This design was run with a modified .lib file in place of the original IHP SG13G2 PDK's. Gate delays, capacitances and power were changed (see the excerpt below), so these are not the results of the original IHP SG13G2. The PDK's .lef, .gds and wire RC files are unchanged.

===== src/rtl/crc_frame_ctrl.sv =====
// Store-and-forward sequencer around a serial 8-bit CRC engine: buffers a byte
// frame, feeds it LSB-first to the engine, gathers the serial CRC, re-seeds.
module crc_frame_ctrl #(
  parameter  int MAX_LEN = 16,
  parameter  int TIMEOUT = 12,
  localparam int LW      = $clog2(MAX_LEN + 1)
) (
  input  logic          CLK,
  input  logic          RST,
  input  logic [7:0]    in_data,
  input  logic          in_valid,
  input  logic          in_last,
  output logic          in_ready,
  output logic          eng_data,
  output logic          eng_active,
  output logic          eng_rst_n,
  input  logic          eng_crc,
  input  logic          eng_valid,
  output logic [7:0]    crc_out,
  output logic [LW-1:0] crc_len,
  output logic          crc_valid,
  input  logic          crc_ready,
  output logic          err,
  output logic          busy
);

  localparam int AW = $clog2(MAX_LEN);
  localparam int IW = LW + 3;
  localparam int TW = $clog2(TIMEOUT + 1);

  typedef enum logic [2:0] {
    S_COLLECT, S_LOAD, S_FEED, S_DRAIN, S_OUT, S_ARM
  } state_t;

  state_t        state_q, state_d;
  logic [LW-1:0] count_q, count_d;
  logic [LW-1:0] len_q,   len_d;
  logic          ovf_q,   ovf_d;
  logic [IW-1:0] idx_q,   idx_d;
  logic [2:0]    n_q,     n_d;
  logic [TW-1:0] tcnt_q,  tcnt_d;
  logic [7:0]    crc_q,   crc_d;
  logic          eng_active_q, eng_active_d;
  logic          eng_data_q,   eng_data_d;
  logic          eng_rst_n_q,  eng_rst_n_d;
  logic          err_q,        err_d;

  logic [7:0]    mem_q [MAX_LEN];
  logic          accept;
  logic          full;
  logic          rd_bit;

  assign accept = in_valid & in_ready;
  assign full   = (count_q == LW'(MAX_LEN));
  // idx_q addresses the bit presented on the following cycle
  assign rd_bit = mem_q[AW'(idx_q[IW-1:3])][idx_q[2:0]];

  always_ff @(posedge CLK) begin
    if (accept && !full) mem_q[AW'(count_q)] <= in_data;
  end

  always_ff @(posedge CLK or negedge RST) begin
    if (!RST) begin
      state_q      <= S_COLLECT;
      count_q      <= '0;
      len_q        <= '0;
      ovf_q        <= 1'b0;
      idx_q        <= '0;
      n_q          <= '0;
      tcnt_q       <= '0;
      crc_q        <= '0;
      eng_active_q <= 1'b0;
      eng_data_q   <= 1'b0;
      eng_rst_n_q  <= 1'b0;
      err_q        <= 1'b0;
    end else begin
      state_q      <= state_d;
      count_q      <= count_d;
      len_q        <= len_d;
      ovf_q        <= ovf_d;
      idx_q        <= idx_d;
      n_q          <= n_d;
      tcnt_q       <= tcnt_d;
      crc_q        <= crc_d;
      eng_active_q <= eng_active_d;
      eng_data_q   <= eng_data_d;
      eng_rst_n_q  <= eng_rst_n_d;
      err_q        <= err_d;
    end
  end

  always_comb begin
    state_d      = state_q;
    count_d      = count_q;
    len_d        = len_q;
    ovf_d        = ovf_q;
    idx_d        = idx_q;
    n_d          = n_q;
    tcnt_d       = tcnt_q;
    crc_d        = crc_q;
    eng_active_d = eng_active_q;
    eng_data_d   = eng_data_q;
    err_d        = 1'b0;
    case (state_q)
      S_COLLECT: begin
        if (accept) begin
          if (full) ovf_d = 1'b1;
          else      count_d = count_q + 1'b1;
          if (in_last) begin
            // An overflowed frame never reaches the engine
            if (full || ovf_q) begin
              err_d   = 1'b1;
              count_d = '0;
              ovf_d   = 1'b0;
            end else begin
              len_d   = count_q + 1'b1;
              state_d = S_LOAD;
            end
          end
        end
      end
      S_LOAD: begin
        eng_active_d = 1'b1;
        eng_data_d   = mem_q[0][0];
        idx_d        = IW'(1);
        n_d          = '0;
        tcnt_d       = '0;
        crc_d        = '0;
        state_d      = S_FEED;
      end
      S_FEED: begin
        if (idx_q == {len_q, 3'b000}) begin
          eng_active_d = 1'b0;
          eng_data_d   = 1'b0;
          state_d      = S_DRAIN;
        end else begin
          eng_data_d = rd_bit;
          idx_d      = idx_q + 1'b1;
        end
      end
      S_DRAIN: begin
        tcnt_d = tcnt_q + 1'b1;
        if (eng_valid) begin
          crc_d[n_q] = eng_crc;
          n_d        = n_q + 1'b1;
        end
        if (eng_valid && n_q == 3'd7) begin
          state_d = S_OUT;
        end else if (tcnt_q == TW'(TIMEOUT - 1)) begin
          err_d   = 1'b1;
          state_d = S_ARM;
        end
      end
      S_OUT: begin
        if (crc_ready) state_d = S_ARM;
      end
      S_ARM: begin
        count_d = '0;
        ovf_d   = 1'b0;
        state_d = S_COLLECT;
      end
      default: state_d = S_COLLECT;
    endcase
    eng_rst_n_d = (state_d != S_ARM);
  end

  always_comb begin
    in_ready  = (state_q == S_COLLECT);
    busy      = (state_q != S_COLLECT);
    crc_valid = (state_q == S_OUT);
  end

  assign eng_active = eng_active_q;
  assign eng_data   = eng_data_q;
  assign eng_rst_n  = eng_rst_n_q;
  assign crc_out    = crc_q;
  assign crc_len    = len_q;
  assign err        = err_q;

endmodule


===== config.mk =====
export PLATFORM = ihp-sg13g2
export DESIGN_NAME = crc_frame_ctrl
export DESIGN_NICKNAME = d
export VERILOG_FILES = /design/src/rtl/crc_frame_ctrl.sv
export SDC_FILE = /design/constraint.sdc
export NUM_CORES = 1
export LEC_CHECK = 0
export BUFFER_PORTS_ARGS = -buffer_cell sg13g2_buf_2
export CAP_MARGIN = 15
export CELL_PAD_IN_SITES_DETAIL_PLACEMENT = 0
export CELL_PAD_IN_SITES_GLOBAL_PLACEMENT = 1
export CORE_ASPECT_RATIO = 1.25
export CORE_UTILIZATION = 45
export DETAILED_ROUTE_END_ITERATION = 10
export GPL_TIMING_DRIVEN = 0
export LIB_FILES = /design/modified/sg13g2_stdcell_typ_1p20V_25C.lib
export PLACE_DENSITY_LB_ADDON = 0.1
export SLEW_MARGIN = 10
export SYNTH_ARGS = -nofsm -noshare
export SYNTH_HDL_FRONTEND = slang
export SYNTH_SLANG_ARGS = --single-unit

===== constraint.sdc =====
create_clock -name CLK -period 1.4 [get_ports CLK]
set_input_delay 0 -clock CLK [delete_from_list [all_inputs] [get_ports CLK]]
set_output_delay 0 -clock CLK [all_outputs]
set_load 0.02 [all_outputs]

===== ihp-sg13g2_excerpts/config.mk =====
# From ihp-sg13g2/config.mk (excerpt)
# A value set with ?= is a default, which the design's own settings replace.
export DONT_USE_CELLS += \
sg13g2_lgcp_1 \
sg13g2_sighold \
sg13g2_slgcp_1 \
sg13g2_dfrbp_2
export MIN_ROUTING_LAYER    ?= Metal2
export MAX_ROUTING_LAYER    ?= Metal5

===== ihp-sg13g2_excerpts/tech.lef =====
# From ihp-sg13g2/lef/sg13g2_tech.lef (excerpt)
LAYER Metal1
  TYPE ROUTING ;
  DIRECTION HORIZONTAL ;
  PITCH 0.42 ;
  WIDTH 0.16 ;
END Metal1
LAYER Metal2
  TYPE ROUTING ;
  DIRECTION VERTICAL ;
  PITCH 0.48 ;
  WIDTH 0.20 ;
END Metal2
LAYER Metal3
  TYPE ROUTING ;
  DIRECTION HORIZONTAL ;
  PITCH 0.42 ;
  WIDTH 0.20 ;
END Metal3
LAYER Metal4
  TYPE ROUTING ;
  DIRECTION VERTICAL ;
  PITCH 0.48 ;
  WIDTH 0.20 ;
END Metal4
LAYER Metal5
  TYPE ROUTING ;
  DIRECTION HORIZONTAL ;
  PITCH 0.42 ;
  WIDTH 0.20 ;
END Metal5
# From ihp-sg13g2/lef/sg13g2_stdcell.lef (excerpt)
SITE CoreSite
  CLASS CORE ;
  SIZE 0.48 BY 3.78 ;
END CoreSite

===== ihp-sg13g2_excerpts/setRC.tcl =====
# From ihp-sg13g2/setRC.tcl (excerpt)
# Resistance in kohm and capacitance in pF, per um of wire. Final timing uses extracted values instead.
set_layer_rc -layer Metal2 -resistance 2.53519E-03 -capacitance 1.69121E-04
set_layer_rc -layer Metal3 -resistance 1.54329E-03 -capacitance 1.82832E-04
set_layer_rc -layer Metal4 -resistance 6.31424E-04 -capacitance 1.66454E-04
set_layer_rc -layer Metal5 -resistance 6.84051E-04 -capacitance 8.57431E-05
set_wire_rc -signal -resistance 2.07259E-03 -capacitance 1.73072E-04
set_wire_rc -clock -resistance 2.48603E-03 -capacitance 1.44812E-04

===== ihp-sg13g2_excerpts/modified/cells.lib =====
/* modified .lib: these are not the original PDK's values */
/* An excerpt, not the whole library; the values are the modified ones that the flow read. It holds,
   for a selection of cell families, the type with the most total area after synthesis of run 1. It
   also covers part of the worst setup path after layout of run 1. Delay tables are given for some
   arcs of that path, cut to the rows and columns near its slews and loads. Of an arc's conditions,
   only those that set its delay on the path are kept. The other tables are samples, cut to their
   first index points. Everything else is left out. */
/* /design/modified/sg13g2_stdcell_typ_1p20V_25C.lib (modified) */
library (sg13g2_stdcell_typ_1p20V_25C) {
  delay_model : table_lookup;
  capacitive_load_unit (1,pf);
  leakage_power_unit : "1pW";
  time_unit : "1ns";
  voltage_unit : "1V";
  nom_voltage : 1.2;
  power_lut_template (POWER_7x7ds1) {
    variable_1 : input_transition_time;
    variable_2 : total_output_net_capacitance;
  }
  lu_table_template (TIMING_DELAY_7x7ds1) {
    variable_1 : input_net_transition;
    variable_2 : total_output_net_capacitance;
  }
  power_lut_template (passive_POWER_7x1ds1) {
    variable_1 : input_transition_time;
  }
  cell (sg13g2_a21oi_1) {
    area : 9.072;
    cell_leakage_power : 176.295;
    pin (Y) {
      direction : "output";
      function : "!((A1*A2)+B1)";
    }
    pin (A1) {
      direction : "input";
      capacitance : 0.00373726;
    }
    pin (A2) {
      direction : "input";
      capacitance : 0.00378137;
    }
    pin (B1) {
      direction : "input";
      capacitance : 0.00356908;
    }
  }
  cell (sg13g2_a221oi_1) {
    area : 14.5152;
    pin (Y) {
      direction : "output";
      function : "!((A1*A2)+(B1*B2)+C1)";
      timing () {
        related_pin : "B1";
        timing_sense : negative_unate;
        timing_type : combinational;
        when : "(A1 * !A2 * B2 * !C1)";
        cell_rise (TIMING_DELAY_7x7ds1) {
          index_1 ("0.0186, 0.0966, 0.174");
          index_2 ("0.001, 0.0234, 0.039");
          values ( \
            "0.0601244, 0.186626, 0.273286", \
            "0.0769261, 0.205349, 0.292384", \
            "0.0891992, 0.221708, 0.308962" \
          );
        }
        cell_fall (TIMING_DELAY_7x7ds1) {
          index_1 ("0.0186, 0.0966, 0.174");
          index_2 ("0.001, 0.0234");
          values ( \
            "0.0287902, 0.0885421", \
            "0.0486582, 0.115206", \
            "0.0613052, 0.138739" \
          );
        }
      }
    }
    pin (A1) {
      direction : "input";
      capacitance : 0.00367852;
    }
    pin (A2) {
      direction : "input";
      capacitance : 0.00372306;
    }
    pin (B1) {
      direction : "input";
      capacitance : 0.00362642;
    }
    pin (B2) {
      direction : "input";
      capacitance : 0.00374553;
    }
    pin (C1) {
      direction : "input";
      capacitance : 0.00354132;
    }
  }
  cell (sg13g2_and2_1) {
    area : 9.072;
    cell_leakage_power : 176.141;
    pin (X) {
      direction : "output";
      function : "(A*B)";
      timing () {
        related_pin : "A";
        timing_sense : positive_unate;
        timing_type : combinational;
        cell_rise (TIMING_DELAY_7x7ds1) {
          index_1 ("0.0186, 0.0966, 0.174");
          index_2 ("0.001, 0.0234");
          values ( \
            "0.0662975, 0.135082", \
            "0.0984872, 0.168245", \
            "0.119611, 0.190195" \
          );
        }
      }
    }
    pin (A) {
      direction : "input";
      capacitance : 0.00274596;
    }
    pin (B) {
      direction : "input";
      capacitance : 0.00273901;
    }
  }
  cell (sg13g2_buf_1) {
    area : 7.2576;
    cell_leakage_power : 156.65;
    pin (X) {
      direction : "output";
      function : "A";
    }
    pin (A) {
      direction : "input";
      capacitance : 0.00312348;
    }
  }
  cell (sg13g2_buf_8) {
    area : 23.5872;
    pin (X) {
      direction : "output";
      function : "A";
      timing () {
        related_pin : "A";
        timing_sense : positive_unate;
        timing_type : combinational;
        cell_rise (TIMING_DELAY_7x7ds1) {
          index_1 ("0.0186, 0.0966");
          index_2 ("0.001, 0.1872");
          values ( \
            "0.0441376, 0.101682", \
            "0.074006, 0.132479" \
          );
        }
      }
    }
    pin (A) {
      direction : "input";
      capacitance : 0.0118208;
    }
  }
  cell (sg13g2_dfrbpq_1) {
    area : 48.9888;
    cell_leakage_power : 607.514;
    pin (Q) {
      direction : "output";
      function : "IQ";
    }
    pin (CLK) {
      direction : "input";
      capacitance : 0.00373907;
      internal_power () {
        rise_power (passive_POWER_7x1ds1) {
          index_1 ("0.0186, 0.0966, 0.174");
          values ( \
            "0.0165702, 0.0159907, 0.0160303" \
          );
        }
      }
    }
    pin (D) {
      direction : "input";
      capacitance : 0.00191649;
    }
    pin (RESET_B) {
      direction : "input";
      capacitance : 0.00686699;
    }
    ff (IQ,IQN) {
      clear : "RESET_B'";
      clocked_on : "CLK";
      next_state : "D";
    }
  }
  cell (sg13g2_dfrbpq_2) {
    area : 50.8032;
    pin (Q) {
      direction : "output";
      function : "IQ";
      timing () {
        related_pin : "CLK";
        timing_sense : non_unate;
        timing_type : rising_edge;
        cell_rise (TIMING_DELAY_7x7ds1) {
          index_1 ("0.0186, 0.0966");
          index_2 ("0.0468, 0.078");
          values ( \
            "0.217713, 0.257352", \
            "0.251874, 0.291483" \
          );
        }
      }
    }
    pin (CLK) {
      direction : "input";
      capacitance : 0.00375173;
    }
    pin (D) {
      direction : "input";
      capacitance : 0.00192143;
    }
    pin (RESET_B) {
      direction : "input";
      capacitance : 0.00692647;
    }
    ff (IQ,IQN) {
      clear : "RESET_B'";
      clocked_on : "CLK";
      next_state : "D";
    }
  }
  cell (sg13g2_inv_1) {
    area : 5.4432;
    cell_leakage_power : 59.223;
    pin (Y) {
      direction : "output";
      function : "!(A)";
      timing () {
        related_pin : "A";
        timing_sense : negative_unate;
        timing_type : combinational;
        cell_rise (TIMING_DELAY_7x7ds1) {
          index_1 ("0.0186, 0.0966, 0.174");
          index_2 ("0.001, 0.0234");
          values ( \
            "0.0160405, 0.0662196", \
            "0.0310701, 0.0993556", \
            "0.0385783, 0.125603" \
          );
        }
      }
    }
    pin (A) {
      direction : "input";
      capacitance : 0.00286745;
    }
  }
  cell (sg13g2_mux2_1) {
    area : 18.144;
    cell_leakage_power : 293.143;
    pin (X) {
      direction : "output";
      function : "(!S*A0)+(S*A1)";
      internal_power () {
        related_pin : "S";
        rise_power (POWER_7x7ds1) {
          index_1 ("0.0186, 0.0966");
          index_2 ("0.001, 0.0234");
          values ( \
            "0.0114367, 0.0119163", \
            "0.0113216, 0.0117769" \
          );
        }
      }
    }
    pin (A0) {
      direction : "input";
      capacitance : 0.00258591;
    }
    pin (A1) {
      direction : "input";
      capacitance : 0.00268269;
    }
    pin (S) {
      direction : "input";
      capacitance : 0.00469679;
    }
  }
  cell (sg13g2_mux4_1) {
    area : 38.1024;
    pin (X) {
      direction : "output";
      function : "(A0*(!S0*!S1))+(A1*(S0*!S1))+(A2*(!S0*S1))+(A3*(S0*S1))";
      timing () {
        related_pin : "S1";
        timing_sense : negative_unate;
        timing_type : combinational;
        when : "(A0 * !A2 * !S0)";
        cell_fall (TIMING_DELAY_7x7ds1) {
          index_1 ("0.0186, 0.0966");
          index_2 ("0.001, 0.0234");
          values ( \
            "0.129084, 0.22527", \
            "0.170112, 0.26479" \
          );
        }
      }
    }
    pin (A0) {
      direction : "input";
      capacitance : 0.00258763;
    }
    pin (A1) {
      direction : "input";
      capacitance : 0.00256656;
    }
    pin (A2) {
      direction : "input";
      capacitance : 0.00258638;
    }
    pin (A3) {
      direction : "input";
      capacitance : 0.00264381;
    }
    pin (S0) {
      direction : "input";
      capacitance : 0.00767137;
    }
    pin (S1) {
      direction : "input";
      capacitance : 0.00466679;
    }
  }
  cell (sg13g2_nand2_1) {
    area : 7.2576;
    cell_leakage_power : 86.9328;
    pin (Y) {
      direction : "output";
      function : "!(A*B)";
    }
    pin (A) {
      direction : "input";
      capacitance : 0.00383829;
    }
    pin (B) {
      direction : "input";
      capacitance : 0.0039609;
    }
  }
  cell (sg13g2_nand3_1) {
    area : 9.072;
    pin (Y) {
      direction : "output";
      function : "!(A*B*C)";
      timing () {
        related_pin : "A";
        timing_sense : negative_unate;
        timing_type : combinational;
        cell_fall (TIMING_DELAY_7x7ds1) {
          index_1 ("0.0186, 0.0966");
          index_2 ("0.001, 0.0234");
          values ( \
            "0.0492012, 0.201872", \
            "0.0777511, 0.243131" \
          );
        }
      }
    }
    pin (A) {
      direction : "input";
      capacitance : 0.00383009;
    }
    pin (B) {
      direction : "input";
      capacitance : 0.00400262;
    }
    pin (C) {
      direction : "input";
      capacitance : 0.0039623;
    }
  }
  cell (sg13g2_nor2_1) {
    area : 7.2576;
    cell_leakage_power : 101.996;
    pin (Y) {
      direction : "output";
      function : "!(A+B)";
      timing () {
        related_pin : "A";
        timing_sense : negative_unate;
        timing_type : combinational;
        cell_rise (TIMING_DELAY_7x7ds1) {
          index_1 ("0.0186, 0.0966");
          index_2 ("0.001, 0.0234, 0.039");
          values ( \
            "0.0436258, 0.179834, 0.273204", \
            "0.068235, 0.212202, 0.305886" \
          );
        }
      }
    }
    pin (A) {
      direction : "input";
      capacitance : 0.00276702;
    }
    pin (B) {
      direction : "input";
      capacitance : 0.00265634;
    }
  }
  cell (sg13g2_o21ai_1) {
    area : 9.072;
    cell_leakage_power : 143.103;
    pin (Y) {
      direction : "output";
      function : "!((A1+A2)*B1)";
      timing () {
        related_pin : "A1";
        timing_sense : negative_unate;
        timing_type : combinational;
        cell_rise (TIMING_DELAY_7x7ds1) {
          index_1 ("0.0186, 0.0966, 0.174");
          index_2 ("0.001, 0.0234");
          values ( \
            "0.0768677, 0.257171", \
            "0.109651, 0.294437", \
            "0.130967, 0.32633" \
          );
        }
      }
      internal_power () {
        related_pin : "B1";
        rise_power (POWER_7x7ds1) {
          index_1 ("0.0186, 0.0966");
          index_2 ("0.001, 0.0234");
          values ( \
            "0.00245112, 0.00319442", \
            "0.00222914, 0.00285281" \
          );
        }
      }
    }
    pin (A1) {
      direction : "input";
      capacitance : 0.00414701;
    }
    pin (A2) {
      direction : "input";
      capacitance : 0.00410894;
    }
    pin (B1) {
      direction : "input";
      capacitance : 0.00394784;
    }
  }
  cell (sg13g2_or3_1) {
    area : 12.7008;
    cell_leakage_power : 135.335;
    pin (X) {
      direction : "output";
      function : "(A+B+C)";
      timing () {
        related_pin : "A";
        timing_sense : positive_unate;
        timing_type : combinational;
        cell_rise (TIMING_DELAY_7x7ds1) {
          index_1 ("0.0186, 0.0966");
          index_2 ("0.001, 0.0234");
          values ( \
            "0.0593919, 0.121621", \
            "0.0970066, 0.159599" \
          );
        }
      }
    }
    pin (A) {
      direction : "input";
      capacitance : 0.00329467;
    }
    pin (B) {
      direction : "input";
      capacitance : 0.00321009;
    }
    pin (C) {
      direction : "input";
      capacitance : 0.00305191;
    }
  }
  cell (sg13g2_tiehi) {
    area : 7.2576;
    cell_leakage_power : 94.0671;
    pin (L_HI) {
      direction : "output";
      function : "1";
    }
  }
  cell (sg13g2_xor2_1) {
    area : 14.5152;
    cell_leakage_power : 147.854;
    pin (X) {
      direction : "output";
      function : "(A^B)";
      timing () {
        related_pin : "A";
        timing_sense : non_unate;
        timing_type : combinational;
        cell_rise (TIMING_DELAY_7x7ds1) {
          index_1 ("0.0186, 0.0966, 0.174");
          index_2 ("0.001, 0.0234");
          values ( \
            "0.0563772, 0.18304", \
            "0.083846, 0.214816", \
            "0.100656, 0.241565" \
          );
        }
      }
    }
    pin (A) {
      direction : "input";
      capacitance : 0.00683687;
    }
    pin (B) {
      direction : "input";
      capacitance : 0.00611138;
    }
  }
}

# results with the modified .lib
# Word level (Yosys, flattened, before mapping)
# Memory sizes are Yosys's and may differ from the RTL's.
# Cells that the tools add are included.
# totals
ff_bits	41
mem_bits_rw	128
memories	1
# op_classes
muxes	42
reduce_logical	15
n_bitwise	2
n_lt_le_gt_ge	3
eq_ne	14
addsub	4
# memory_table
name	words	word_bits	rd	rd_clocked_by_memory_dff	write_ports	line	rtl
mem_q	16	8	2	0	1	48	logic [7:0] mem_q [MAX_LEN];
# ops
cell	n
$pmux W8 S2	2
$mux W3	8
$mux W5	4
$mux W8	2
$mux W1	15
$pmux W3 S5	1
$pmux W5 S2	1
$eq A3 B3 Y1 const B	3
$add A8 B1 Y8 const B	1
$bwmux W8	1
$eq A8 B8 Y1	1
$lt A3 B4 Y1 const B	2
$pmux W1 S2	4
$pmux W4 S2	1
$reduce_and A2 Y1	4
$eq A3 B2 Y1 const B	2
$ne A2 B2 Y1 const B	3
$pmux W3 S2	1
$reduce_bool A2 Y1	3
$add A5 B1 Y5 const B	1
$eq A5 B5 Y1 const B	1
$add A4 B1 Y4 const B	1
$eq A4 B4 Y1 const B	1
$reduce_and A4 Y1	1
other kinds (14)	16

# Logic depth before layout (Yosys ltp)
# Gate-level depths: netlist of run 1.
# logic_depth
depth_word	7
ltp_mapped	9
mapped_depth_nobuf	6

# Least setup slack after synthesis of run 1
# OpenSTA, ideal clock, no wires.
# synth_timing
kind	reg-to-reg
startpoint	register state_q[1]
endpoint	memory mem_q[10][1]
required_time_ns	1.291
stages_incl_launch_ff	6
synth_period_minus_slack_ns	1.390
n_path_buf	0
arrival_ns	1.280
path_slack_ns	0.010
cell_sequence	dfrbpq_1 > nor3_2 > nand2_2 > nor3_2 > nand2_2 > mux2_1
# synth_between
elab_chain_cells	5
# synth_rtl
element	line	rtl
start, declared	35	state_t state_q, state_d;
start signal, assigned	77	state_q <= state_d;
$logic_not A3 Y1	168	in_ready = (state_q == S_COLLECT);
via in_ready	13	output logic in_ready,
$and A1 B1 Y1	53	assign accept = in_valid & in_ready;
$logic_and A1 B1 Y1	59	if (accept && !full) mem_q[AW'(count_q)] <= in_data;
$mux W1	59	
$mux W1 (not written as such)	59	
end, declared	48	
# The timed path passes the listed nets, and every way through them passes these cells.

# Final worst setup path of run 1
# layout_timing
startpoint	register idx_q[5]
endpoint	register eng_data_q (netlist: eng_data)
# layout_between
elab_chain_cells	5
elab_cells_between_ends	6
# layout_rtl
element	line	rtl
start, declared	39	logic [IW-1:0] idx_q, idx_d;
start signal, assigned	81	idx_q <= idx_d;
$mem_v2 Z16 W8	-	
$bmux W1 S3	56	assign rd_bit = mem_q[AW'(idx_q[IW-1:3])][idx_q[2:0]];
$mux W1 (not written as such)	56	
$mux W1 (*)	132	if (idx_q == {len_q, 3'b000}) begin
$pmux W1 S2 (*)	104	case (state_q)
end signal, assigned	86	eng_data_q <= eng_data_d;
end, declared	44	logic eng_data_q, eng_data_d;
# Every way passes the cells marked *; elsewhere a longest branch is shown, timed or not. The select of a mux whose other input is x is not followed.
# A chain may end at the register's enable or synchronous reset.

# The excerpt's cells in the synthesized netlist of run 1
# synth_cell_usage
cell_type	n	area_um2
dfrbpq_1	169	8279.1
mux2_1	142	2576.4
mux4_1	27	1028.8
o21ai_1	44	399.2
buf_1	40	290.3
nor2_1	28	203.2
nand2_1	27	196.0
nand3_1	19	172.4
a21oi_1	18	163.3
xor2_1	8	116.1
inv_1	17	92.5
a221oi_1	6	87.1
and2_1	9	81.6
or3_1	4	50.8
tiehi	1	7.3
other types (17)	105	1119.0
all cells	664	14863.1

# Slew, load and delay along the final worst setup path of run 1
# With extracted wires. A load is pins plus wire; the timer also models wire resistance, so a delay can differ from the table's value at that load.
# layout_launch
kind	reg-to-reg
launch_clock_arrival_ns	0.3180
# layout_path_arcs
cell_type	pins	edge_in_out	wire_delay_in_ns	input_transition_ns	load_cap_pF	arc_delay_ns	out_arrival_ns
dfrbpq_2	CLK->Q	rise->rise	0.0000	0.0234	0.0487	0.2211	0.5391
buf_8	A->X	rise->rise	0.0025	0.0961	0.0403	0.0860	0.6276
buf_8	A->X	rise->rise	0.0004	0.0279	0.0888	0.0738	0.7017
buf_4	A->X	rise->rise	0.0005	0.0442	0.0416	0.0926	0.7949
buf_8	A->X	rise->rise	0.0006	0.0448	0.0728	0.0751	0.8706
buf_1	A->X	rise->rise	0.0015	0.0386	0.0249	0.1012	0.9734
buf_8	A->X	rise->rise	0.0003	0.0851	0.0534	0.0855	1.0592
mux4_1	S1->X	rise->fall	0.0017	0.0324	0.0085	0.1685	1.2293
a22oi_1	B1->Y	fall->rise	0.0001	0.0643	0.0133	0.0939	1.3233
nand3_1	A->Y	rise->fall	0.0003	0.0928	0.0043	0.1009	1.4245
a221oi_1	B1->Y	fall->rise	0.0000	0.0789	0.0051	0.0966	1.5211
a221oi_1	B1->Y	rise->fall	0.0000	0.0842	0.0055	0.0586	1.5797
# layout_capture
arrival_ns	1.5798
required_time_ns	1.6205
path_slack_ns	0.0407

# results with the modified .lib
==> summary.md, run 1 <==
| Metric | Value |
|---|---|
| P per Cell Area | `1180 nW/µm²` |
| Tap Count | `0` |
| Max-fanout violation count | `1` |
| Initial DRC count | `326` |
| Crit path max fanout | `8` |
| Port-buffer cells | `34` |
| Worst-Margin Slew | `0.360 ns` |
| Reg2reg setup slack | `0.04 ns` |
| Unrepaired setup endpoints after global routing | `false` |
| Worst-Skew Late Latency | `0.34 ns` |
| Final setup vio count | `0` |
| Initial core utilization | `0.457` |
| Layout cell share with drive strength beyond 1 | `0.179` |
| Top Family by Delay on Critical Path | `buffers and inverters` |
| Clk sink count | `169` |
| Maximum VDD drop | `10,900 µV` |
| Final worst path period share | `0.971` |
| Sw frac | `0.192` |
| TritonCTS buffer count | `49` |
| Critical path capture point type | `register` |
| # DRC | `0` |
| Critical-path cell list | `buf_8 -> buf_8 -> buf_4 -> buf_8 -> buf_1 -> buf_8 -> mux4_1 -> a22oi_1 -> nand3_1 -> a221oi_1 -> a221oi_1` |
| RePlAce Congestion | `0.449` |
| Die area | `47,100 µm²` |
| Number of max-cap violations | `0` |
| Slowest cell delay on critical path | `0.22 ns` |
| TritonCTS clock tree | `done` |
| Count of different cell masters after synthesis | `32` |
| Post-synthesis register bit count | `169` |
| Crit path buffers/inverters | `6` |
| Area post-placement | `16,400 µm²` |
| Worst Clk Skew | `0.0187 ns` |
| Net switching power | `4.27 mW` |
| Largest net degree at the start of global routing | `17` |
| Pre-CTS setup slack | `-0.649 ns` |
| Grt total ovfl | `0` |
| Root Buffer Master | `buf_8` |
| Syn_area_per_cell | `22.4 µm²` |
| First-pass GRT wire length | `45,500 µm` |
| Maximum clock frequency | `736 MHz` |
| Final Net Count | `970` |
| Final Cell Area | `18,800 µm²` |
| I/O Pins | `35` |
| All-Layer GR Usage | `0.0859` |
| H-tree levels | `5` |
| Synthesized area | `14,900 µm²` |
| Int Power | `17.9 mW` |
| Clk pwr share | `0.278` |
| Sequential fraction of design power | `0.552` |
| Post-DRT Antenna Nets | `0` |
| CTS Buffer Depth | `3` |
| Final hold viol count | `0` |
| Crit path kind | `reg -> reg` |
| Hold crit path type | `in -> reg` |
| Die height | `238 µm` |
| Antenna violations before repair | `0` |
| Placed wire-length estimate | `21,600 µm` |
| Routed length per placed instance | `31.2 µm` |
| Data arrival, critical path | `1.58 ns` |
| 1st-pass router iterations | `5` |
| LEAKAGE | `1510 nW` |
| Crit-path most repeated cell | `buf_8` |
| Combinational Power Share | `0.170` |
| Post-route setup slack | `0.0407 ns` |
| Clock-pin slew on the worst setup and hold paths | `0.02 ns` |
| Critical Path RT | `1.62 ns` |
| Via count | `5,872` |
| Dpl cells | `864` |
| Syn Inst Count | `664` |
| Chip width | `198 µm` |
| Fillers | `1,681` |
| Final WL | `30,000 µm` |
| Sequential-to-total area share from yosys stat | `0.557` |
| Worst slew margin | `0.857` |
| Post-layout minimum cycle time | `1.36 ns` |
| Ant diodes | `0` |
| Vias in the first global route | `6,108` |
| # rows | `53` |
| Non-Filler Instances | `962` |
| Failing checks | `fanout limit` |
| Pins Over Slew Limit | `0` |
| Crit start category | `register` |
| Vias/cell | `6.10` |
| Core ar. | `32,500 µm²` |
| Status | `finished with violations` |
| Critical-path top delay cell | `dfrbpq_2` |
| Warnings, synthesis | `1` |
| Area grow syn2layout | `26.2%` |
==> cell usage after synthesis, drive strengths merged <==
| library cell | n | area, µm² |
|---|---|---|
| or3 | 4 | 50.8 |
| xor2 | 8 | 116 |
| dfrbpq | 169 | 8280 |
| nand3b | 2 | 25.4 |
| nand4 | 4 | 43.5 |
| xnor2 | 1 | 14.5 |
| buf | 46 | 345 |
| a22oi | 13 | 141 |
| nor3 | 15 | 158 |
| and3 | 3 | 38.1 |
| or4 | 3 | 43.5 |
| a21o | 8 | 102 |
| nand3 | 19 | 172 |
| nor2 | 30 | 225 |
| or2 | 1 | 9.07 |
| mux2 | 142 | 2580 |
| nor2b | 13 | 118 |
| mux4 | 27 | 1030 |
| a21oi | 18 | 163 |
| o21ai | 44 | 399 |
| inv | 17 | 92.5 |
| and2 | 9 | 81.6 |
| nor4 | 5 | 54.4 |
| nand2 | 39 | 327 |
| tiehi | 1 | 7.26 |
| a221oi | 6 | 87.1 |
| nand2b | 15 | 136 |
| and4 | 2 | 29.0 |
==> metal layers <==
metal,wire (µm),track usage,vias up,share of wire
Metal1,-,-,3023,-
Metal2,16500,0.225,2702,0.55
Metal3,12200,0.126,147,0.41
Metal4,1290,0.00360,0,0.043
Metal5,0,0,-,0
==> flip-flops by register name, summed over array words and instances (netlist names), 3 cells and up <==
register  flops
mem_q       128
crc_out       8
idx_q         8
count_q       5
crc_len       5
tcnt_q        4
n_q           3
state_q       3
==> cell usage in the layout (no fill, tap or decap), types with 3 or more instances in the layout <==
cell and n:
a21o_1 8, a21oi_1 17, a221oi_1 6, a22oi_1 13, and2_1 8, and3_1 3
buf_1 61, buf_16 16, buf_2 68, buf_4 16, buf_8 44, dfrbpq_1 167
dlygate4sd3_1 12, inv_1 16, mux2_1 142, mux4_1 27, nand2_1 27, nand2_2 12
nand2b_1 15, nand3_1 19, nand4_1 4, nor2_1 28, nor2b_1 13, nor3_1 10
nor3_2 5, nor4_2 4, o21ai_1 44, or3_1 4, or4_1 3, tiehi 128
xor2_1 8
==> kinds of logic (layout without fill, tap and decap cells) <==
family,count (synthesis),count (layout),share of synthesized area
muxes,169,169,0.243
and+or+nand+nor,164,164,0.102
DFF,169,169,0.557
buffers and inverters,63,234,0.0294
AOI/OAI and AO/OA,89,89,0.0600
xor gates and xnor gates,9,9,0.00879
other,1,128,0.000488
==> layout make-up <==
| type | instances | area [µm²] | area share |
|---|---|---|---|
| Buffer | 44 | 396 | 0.0211 |
| Clock buffer | 58 | 1590 | 0.0845 |
| Inverter | 17 | 94.3 | 0.00503 |
| Multi-Input combinational cell | 431 | 6210 | 0.331 |
| Sequential cell | 169 | 8280 | 0.441 |
| Tie cell | 128 | 929 | 0.0495 |
| Timing Repair Buffer | 115 | 1270 | 0.0677 |
==> what timing repair did <==
item	in CTS	in global routing
hold buffers	12	0
setup buffers	22	8
pin swaps	11	11
endpoints found under the setup margin	144	75
resized for setup	31	26
hold endpoints to repair	68	0
==> power by group through the flow <==
stage	clock network, mW	logic (mW)	registers, mW
3_5_place_dp	0	3.46	12.3
4_1_cts	6.22	3.67	12.3
3_3_place_gp	0	3.34	12.3
5_1_grt	6.47	4.11	12.3
6_report	6.18	3.77	12.3
2_1_floorplan	0	2.49	12.3
==> through the flow <==
| step | TNS, ns | hold WS (ns) | util | total power, mW |
|---|---|---|---|---|
| after floorplan | 0 | 0.0625 | - | 14.8 |
| after global placement | -22.16 | 0.125 | 0.495 | 15.6 |
| after detailed placement | -18.99 | 0.133 | 0.504 | 15.8 |
| after CTS | -0.0591 | 0.0229 | 0.571 | 22.2 |
| after global routing | 0 | 0.00602 | 0.577 | 22.9 |
| final | 0 | 0.0386 | 0.577 | 22.2 |
==> worst register-to-register path, stage delays in order, from the launching register on <==
cell	delay [ns]
dfrbpq_2	0.22
buf_8	0.09
buf_8	0.07
buf_4	0.09
buf_8	0.08
buf_1	0.10
buf_8	0.09
mux4_1	0.17
a22oi_1	0.09
nand3_1	0.10
a221oi_1	0.10
a221oi_1	0.06
==> final timing paths <==
kind / start / to / depth (start not counted)
worst min-delay path: eng_valid / n_q[1] / 4
worst min register to register: crc_out[0] / crc_out[0] / 1
max in group asynchronous: RST / crc_out[2] / 4
worst max-delay path: idx_q[5] / eng_data / 11
worst max register to register: idx_q[5] / eng_data / 11
min in group asynchronous: RST / state_q[1] / 3
No activity file was read; power rests on OpenSTA's default activity.
==> run 2, diff against run 1 <==
Settings changed: RECOVER_POWER from default to 25.
# results with the modified .lib
==> run 2 against run 1 <==
Against the previous run: the flow still finishes with violations (fanout limit); first-iteration DRC count up 3.7%; critical path depth unchanged; design area down 0.15%; sequential power about the same; setup slack worse by 0.010 ns; maximum frequency down 0.74%; worst hold slack worse by 0.0010 ns; clock skew about the same; critical endpoint unchanged; largest cell class unchanged.
==> summary.md, run 2 (same netlist as run 1, synthesis figures left out) <==
| Metric | Value |
|---|---|
| Status | `finished with violations` |
| Failing checks | `fanout limit` |
| Area grow syn2layout | `26.0%` |
| I/O Pins | `35` |
| Critical path capture point type | `register` |
| Crit-path most repeated cell | `buf_8` |
| Post-DRT Antenna Nets | `0` |
| Via count | `5,879` |
| Root Buffer Master | `buf_8` |
| Final Net Count | `970` |
| Layout Utilization | `0.576` |
| GR Layer Usage Metal4 | `0.00360` |
| All-Layer GR Usage | `0.0859` |
| LEAKAGE | `1510 nW` |
| Antenna violations before repair | `0` |
| Tap Count | `0` |
| Clock-pin slew on the worst setup and hold paths | `0.02 ns` |
| # rows | `53` |
| Largest register FFs | `128` |
| TritonCTS buffer count | `49` |
| CTS Buffer Depth | `3` |
| Maximum VDD drop | `10,500 µV` |
| Critical-path top delay cell | `dfrbpq_2` |
| Crit path max fanout | `8` |
| Critical Path RT | `1.62 ns` |
| Global-route track usage on Metal2 | `0.225` |
| Dpl cells | `864` |
| Worst Clk Skew | `0.0189 ns` |
| Metal4 Wirelength | `1070 µm` |
| Final setup vio count | `0` |
| Final WL | `29,900 µm` |
| Slowest cell delay on critical path | `0.23 ns` |
| Critical-path cell list | `buf_8 -> buf_8 -> buf_4 -> buf_8 -> buf_1 -> buf_8 -> mux4_1 -> a22oi_1 -> nand3_1 -> a221oi_1 -> a221oi_1` |
| Net switching power | `4.27 mW` |
| Most common cell after layout, fill and taps aside | `dfrbpq_1` |
| Sequential fraction of design power | `0.553` |
| Total power | `22.2 mW` |
| Sw frac | `0.193` |
| Worst reg2reg endpoint | `eng_data` |
| Largest net degree at the start of global routing | `17` |
| TritonCTS clock tree | `done` |
| Core ar. | `32,500 µm²` |
| P per Cell Area | `1180 nW/µm²` |
| Final hold viol count | `0` |
| Grt peak-use layer | `Metal2` |
| Most frequent cells in the layout | `dfrbpq_1, mux2_1, tiehi` |
| Ant diodes | `0` |
| Crit start category | `register` |
| Int Power | `17.9 mW` |
| Grt total ovfl | `0` |
| Die area | `47,100 µm²` |
| Layout cell share with drive strength beyond 1 | `0.162` |
| GR Layer Usage Metal3 | `0.126` |
| Non-Filler Instances | `962` |
| Initial DRC count | `338` |
| Crit path kind | `reg -> reg` |
| Pins Over Slew Limit | `0` |
| Critical Path End | `eng_data` |
| # DRC | `0` |
| Reg2reg setup slack | `0.03 ns` |
| Die height | `238 µm` |
| Initial core utilization | `0.457` |
| Worst-Margin Slew | `0.365 ns` |
| Data arrival, critical path | `1.59 ns` |
| Vias in the first global route | `6,108` |
| Final Cell Area | `18,700 µm²` |
| Combinational Power Share | `0.169` |
| Register with the most flip-flops | `mem_q` |
| Post-layout minimum cycle time | `1.37 ns` |
| Worst-Skew Late Latency | `0.34 ns` |
| Max-fanout violation count | `1` |
| Port-buffer cells | `34` |
| Launching point of the worst reg2reg path | `idx_q[5]` |
| R2r worst-path depth | `11` |
| Area post-placement | `16,400 µm²` |
| Placed wire-length estimate | `21,600 µm` |
| Final worst path period share | `0.978` |
| H-tree levels | `5` |
| Number of max-cap violations | `0` |
| Worst setup path startpoint | `idx_q[5]` |
| Worst slew margin | `0.854` |
| 1st-pass router iterations | `5` |
| Maximum clock frequency | `730 MHz` |
| RePlAce Congestion | `0.449` |
| Routed length per placed instance | `31.1 µm` |
| Unrepaired setup endpoints after global routing | `false` |
| Chip width | `198 µm` |
| Hold crit path type | `in -> reg` |
| First-pass GRT wire length | `45,500 µm` |
| Vias/cell | `6.11` |
| DRT Metal2 WL | `16,700 µm` |
| Clk pwr share | `0.279` |
| Clk sink count | `169` |
| Metal3 WL post-DR | `12,100 µm` |
[run 2: cell types whose count changed in the layout (fill, tap and decap cells not counted)]
cell,previous run,this run
buf_1,61,77
buf_2,68,52
[run 2: worst min-delay path by stage]
stage | endpoint | slack, ns | depth (start not counted) | startpoint
after global placement | ovf_q | 0.13 | 2 | in_last
final | n_q[1] | 0.04 | 4 | eng_valid
after global routing | n_q[0] | 0.006 | 5 | eng_valid
after CTS | n_q[1] | 0.02 | 4 | eng_valid
after detailed placement | ovf_q | 0.13 | 2 | in_last
after floorplan | ovf_q | 0.06 | 1 | in_last
[run 2: power groups by stage]
stage / Combinational (mW) / Clock (mW) / Sequential [mW]
CTS: 3.67 / 6.22 / 12.3
global route: 4.08 / 6.47 / 12.3
global placement: 3.34 / 0 / 12.3
detailed placement: 3.46 / 0 / 12.3
floorplan: 2.49 / 0 / 12.3
finish: 3.74 / 6.18 / 12.2
[run 2: worst max-delay path, delay by kind of cell (launching register included)]
kind / cells / cell delay, ns
muxes: 1 / 0.17
AOI/OAI and AO/OA: 3 / 0.26
and+or+nand+nor: 1 / 0.10
DFF: 1 / 0.23
buffers and inverters: 6 / 0.52
[run 2: area by class of cell]
cell class / instances / area (µm²)
buffer: 44 / 396
clock buffer: 58 / 1590
fill: 1683 / 13800
inverter: 17 / 94.3
multi-input combinational: 431 / 6210
sequential: 169 / 8280
tie: 128 / 929
timing repair buffer: 115 / 1240
[run 2: routing by layer]
metal,up-vias,share of wire
Metal4,0,0.036
Metal2,2724,0.56
Metal5,-,0
Metal1,3025,-
Metal3,130,0.40
[run 2: what timing repair did]
item	in CTS	in global routing
pin swaps	11	11
setup buffers	22	8
hold buffers	12	0
hold endpoints to repair	68	0
resized for setup	31	26
endpoints found under the setup margin	144	75
[run 2: metrics by stage]
stage                     setup slack [ns]  hold slack [ns]  TNS [ns]
after floorplan                     0.0102           0.0625         0
after global placement              -0.374            0.125    -22.16
after detailed placement            -0.649            0.133    -18.99
after CTS                          -0.0591           0.0229   -0.0591
after global routing               0.00646          0.00602         0
final                               0.0305           0.0376         0
==> run 3, diff against run 2 <==
Settings changed: CTS_BUF_LIST from default to sg13g2_buf_4 sg13g2_buf_8.
# results with the modified .lib
==> run 3 against run 2 <==
Against the previous run: the flow still finishes with violations (fanout limit); non-clock buffer count increased by 3; core utilization fell by 1.1 points; critical endpoint unchanged; clock skew down 0.013 ns; design area shrank 2.0%.
==> summary.md, run 3 (same netlist as run 1, synthesis figures left out) <==
| Metric | Value |
|---|---|
| Critical Path RT | `1.53 ns` |
| Failing checks | `fanout limit` |
| Tap Count | `0` |
| Worst Clk Skew | `0.00592 ns` |
| Fin Hold WS | `0.0933 ns` |
| Die height | `238 µm` |
| CTS Buffer Depth | `3` |
| Chip width | `198 µm` |
| Antenna violations before repair | `0` |
| Root Buffer Master | `buf_8` |
| Placed wire-length estimate | `21,600 µm` |
| Crit path kind | `reg -> reg` |
| Ant diodes | `0` |
| Largest net degree at the start of global routing | `17` |
| Maximum VDD drop | `12,100 µV` |
| Worst-Margin Slew | `0.306 ns` |
| Pins Over Slew Limit | `0` |
| Post-layout minimum cycle time | `1.39 ns` |
| Via count | `5,911` |
| Layout cell share with drive strength beyond 1 | `0.153` |
| Final Net Count | `973` |
| Number of max-cap violations | `0` |
| Worst setup path startpoint | `idx_q[4]` |
| Total power | `20.8 mW` |
| Crit start category | `register` |
| Grt total ovfl | `0` |
| Post-DRT Antenna Nets | `0` |
| Area grow syn2layout | `23.5%` |
| Worst reg2reg endpoint | `eng_data` |
| Status | `finished with violations` |
| Critical Path End | `eng_data` |
| Initial core utilization | `0.457` |
| Vias/cell | `6.13` |
| Launching point of the worst reg2reg path | `idx_q[4]` |
| Most frequent cells in the layout | `dfrbpq_1, mux2_1, tiehi` |
| Crit path max fanout | `8` |
| Hold crit path type | `in -> reg` |
| Clock-pin slew on the worst setup and hold paths | `0.02 ns` |
| Non-Filler Instances | `965` |
| Clk sink count | `169` |
| Worst-Skew Late Latency | `0.26 ns` |
| First-pass GRT wire length | `45,300 µm` |
| Dpl cells | `864` |
| Core ar. | `32,500 µm²` |
| Register with the most flip-flops | `mem_q` |
| Port-buffer cells | `34` |
| # DRC | `0` |
| Final setup vio count | `0` |
| RePlAce Congestion | `0.449` |
| All-Layer GR Usage | `0.0858` |
| TritonCTS clock tree | `done` |
| Routed length per placed instance | `31.1 µm` |
| P per Cell Area | `1130 nW/µm²` |
| Unrepaired setup endpoints after global routing | `true` |
| Die area | `47,100 µm²` |
| Vias in the first global route | `6,082` |
| Most common cell after layout, fill and taps aside | `dfrbpq_1` |
| Critical path capture point type | `register` |
| Final worst path period share | `0.993` |
| Pre-CTS setup slack | `-0.649 ns` |
| Max-fanout violation count | `1` |
| TritonCTS buffer count | `49` |
| Reg2reg setup slack | `0.01 ns` |
| Worst slew margin | `0.878` |
| R2r worst-path depth | `9` |
| # rows | `53` |
| Initial DRC count | `332` |
| Final WL | `30,000 µm` |
| Post-route setup slack | `0.0102 ns` |
| 1st-pass router iterations | `4` |
| Post-Route Setup TNS | `0 ns` |
| Data arrival, critical path | `1.52 ns` |
| H-tree levels | `5` |
| I/O Pins | `35` |
| Largest register FFs | `128` |
| LEAKAGE | `1530 nW` |
| Final hold viol count | `0` |
| Maximum clock frequency | `720 MHz` |
==> run 3: changes by cell type in the layout (fill, tap and decap cells not counted) <==
cell	change
buf_8	+14
buf_2	-11
buf_4	+4
buf_1	+4
nor2_2	+1
dlygate4sd3_1	-1
inv_1	+9
nor2_1	-1
buf_16	-16
==> run 3: worst min-delay path by stage <==
stage	start	endpoint	slack [ns]	cells after the start
global placement	in_last	ovf_q	0.13	2
floorplan	in_last	ovf_q	0.06	1
global route	in_valid	ovf_q	0.09	4
finish	in_valid	count_q[0]	0.09	5
detailed placement	in_last	ovf_q	0.13	2
CTS	in_valid	ovf_q	0.01	3
==> run 3: area by class of cell <==
class	instances	area [µm²]
repair buffers	117	1250
inverters	17	94.3
clock inverters	9	49.0
tie cells	128	929
flip-flops and latches	169	8280
clock buffers	49	1160
fillers	1709	14100
plain buffers	45	396
multi-input cells	431	6210
==> run 3: metal layers <==
layer,vias to the layer above,track usage,wire [µm]
Metal3,120,0.125,12200
Metal2,2756,0.228,16700
Metal4,2,0,1020
Metal5,-,0,6
Metal1,3033,-,-
==> run 3: critical path, cell delays in order (launching register included) <==
cell      delay [ns]
dfrbpq_1        0.17
buf_1           0.11
buf_2           0.15
buf_1           0.14
buf_1           0.19
mux4_1          0.21
nor2b_1         0.06
a221oi_1        0.08
a22oi_1         0.05
a221oi_1        0.10
==> run 3: per-stage QoR <==
step	area, µm²	util
3_5_place_dp	16400	0.504
6_report	18400	0.565
3_3_place_gp	16100	0.495
2_1_floorplan	15800	-
5_1_grt	18400	0.565
4_1_cts	18200	0.559
==> run 3: report_power, final <==
group          switching (mW)  internal [mW]
Sequential              0.410           11.8
Combinational            1.88           1.83
Clock                    1.80           3.08
==> run 3: repair_timing <==
| item | in CTS | in global routing |
|---|---|---|
| gates resized for setup | 32 | 25 |
| setup buffers | 24 | 10 |
| setup endpoints to repair | 142 | 98 |
| pin swaps | 13 | 10 |
| hold buffers | 11 | 0 |
| endpoints found under the hold margin | 50 | 0 |
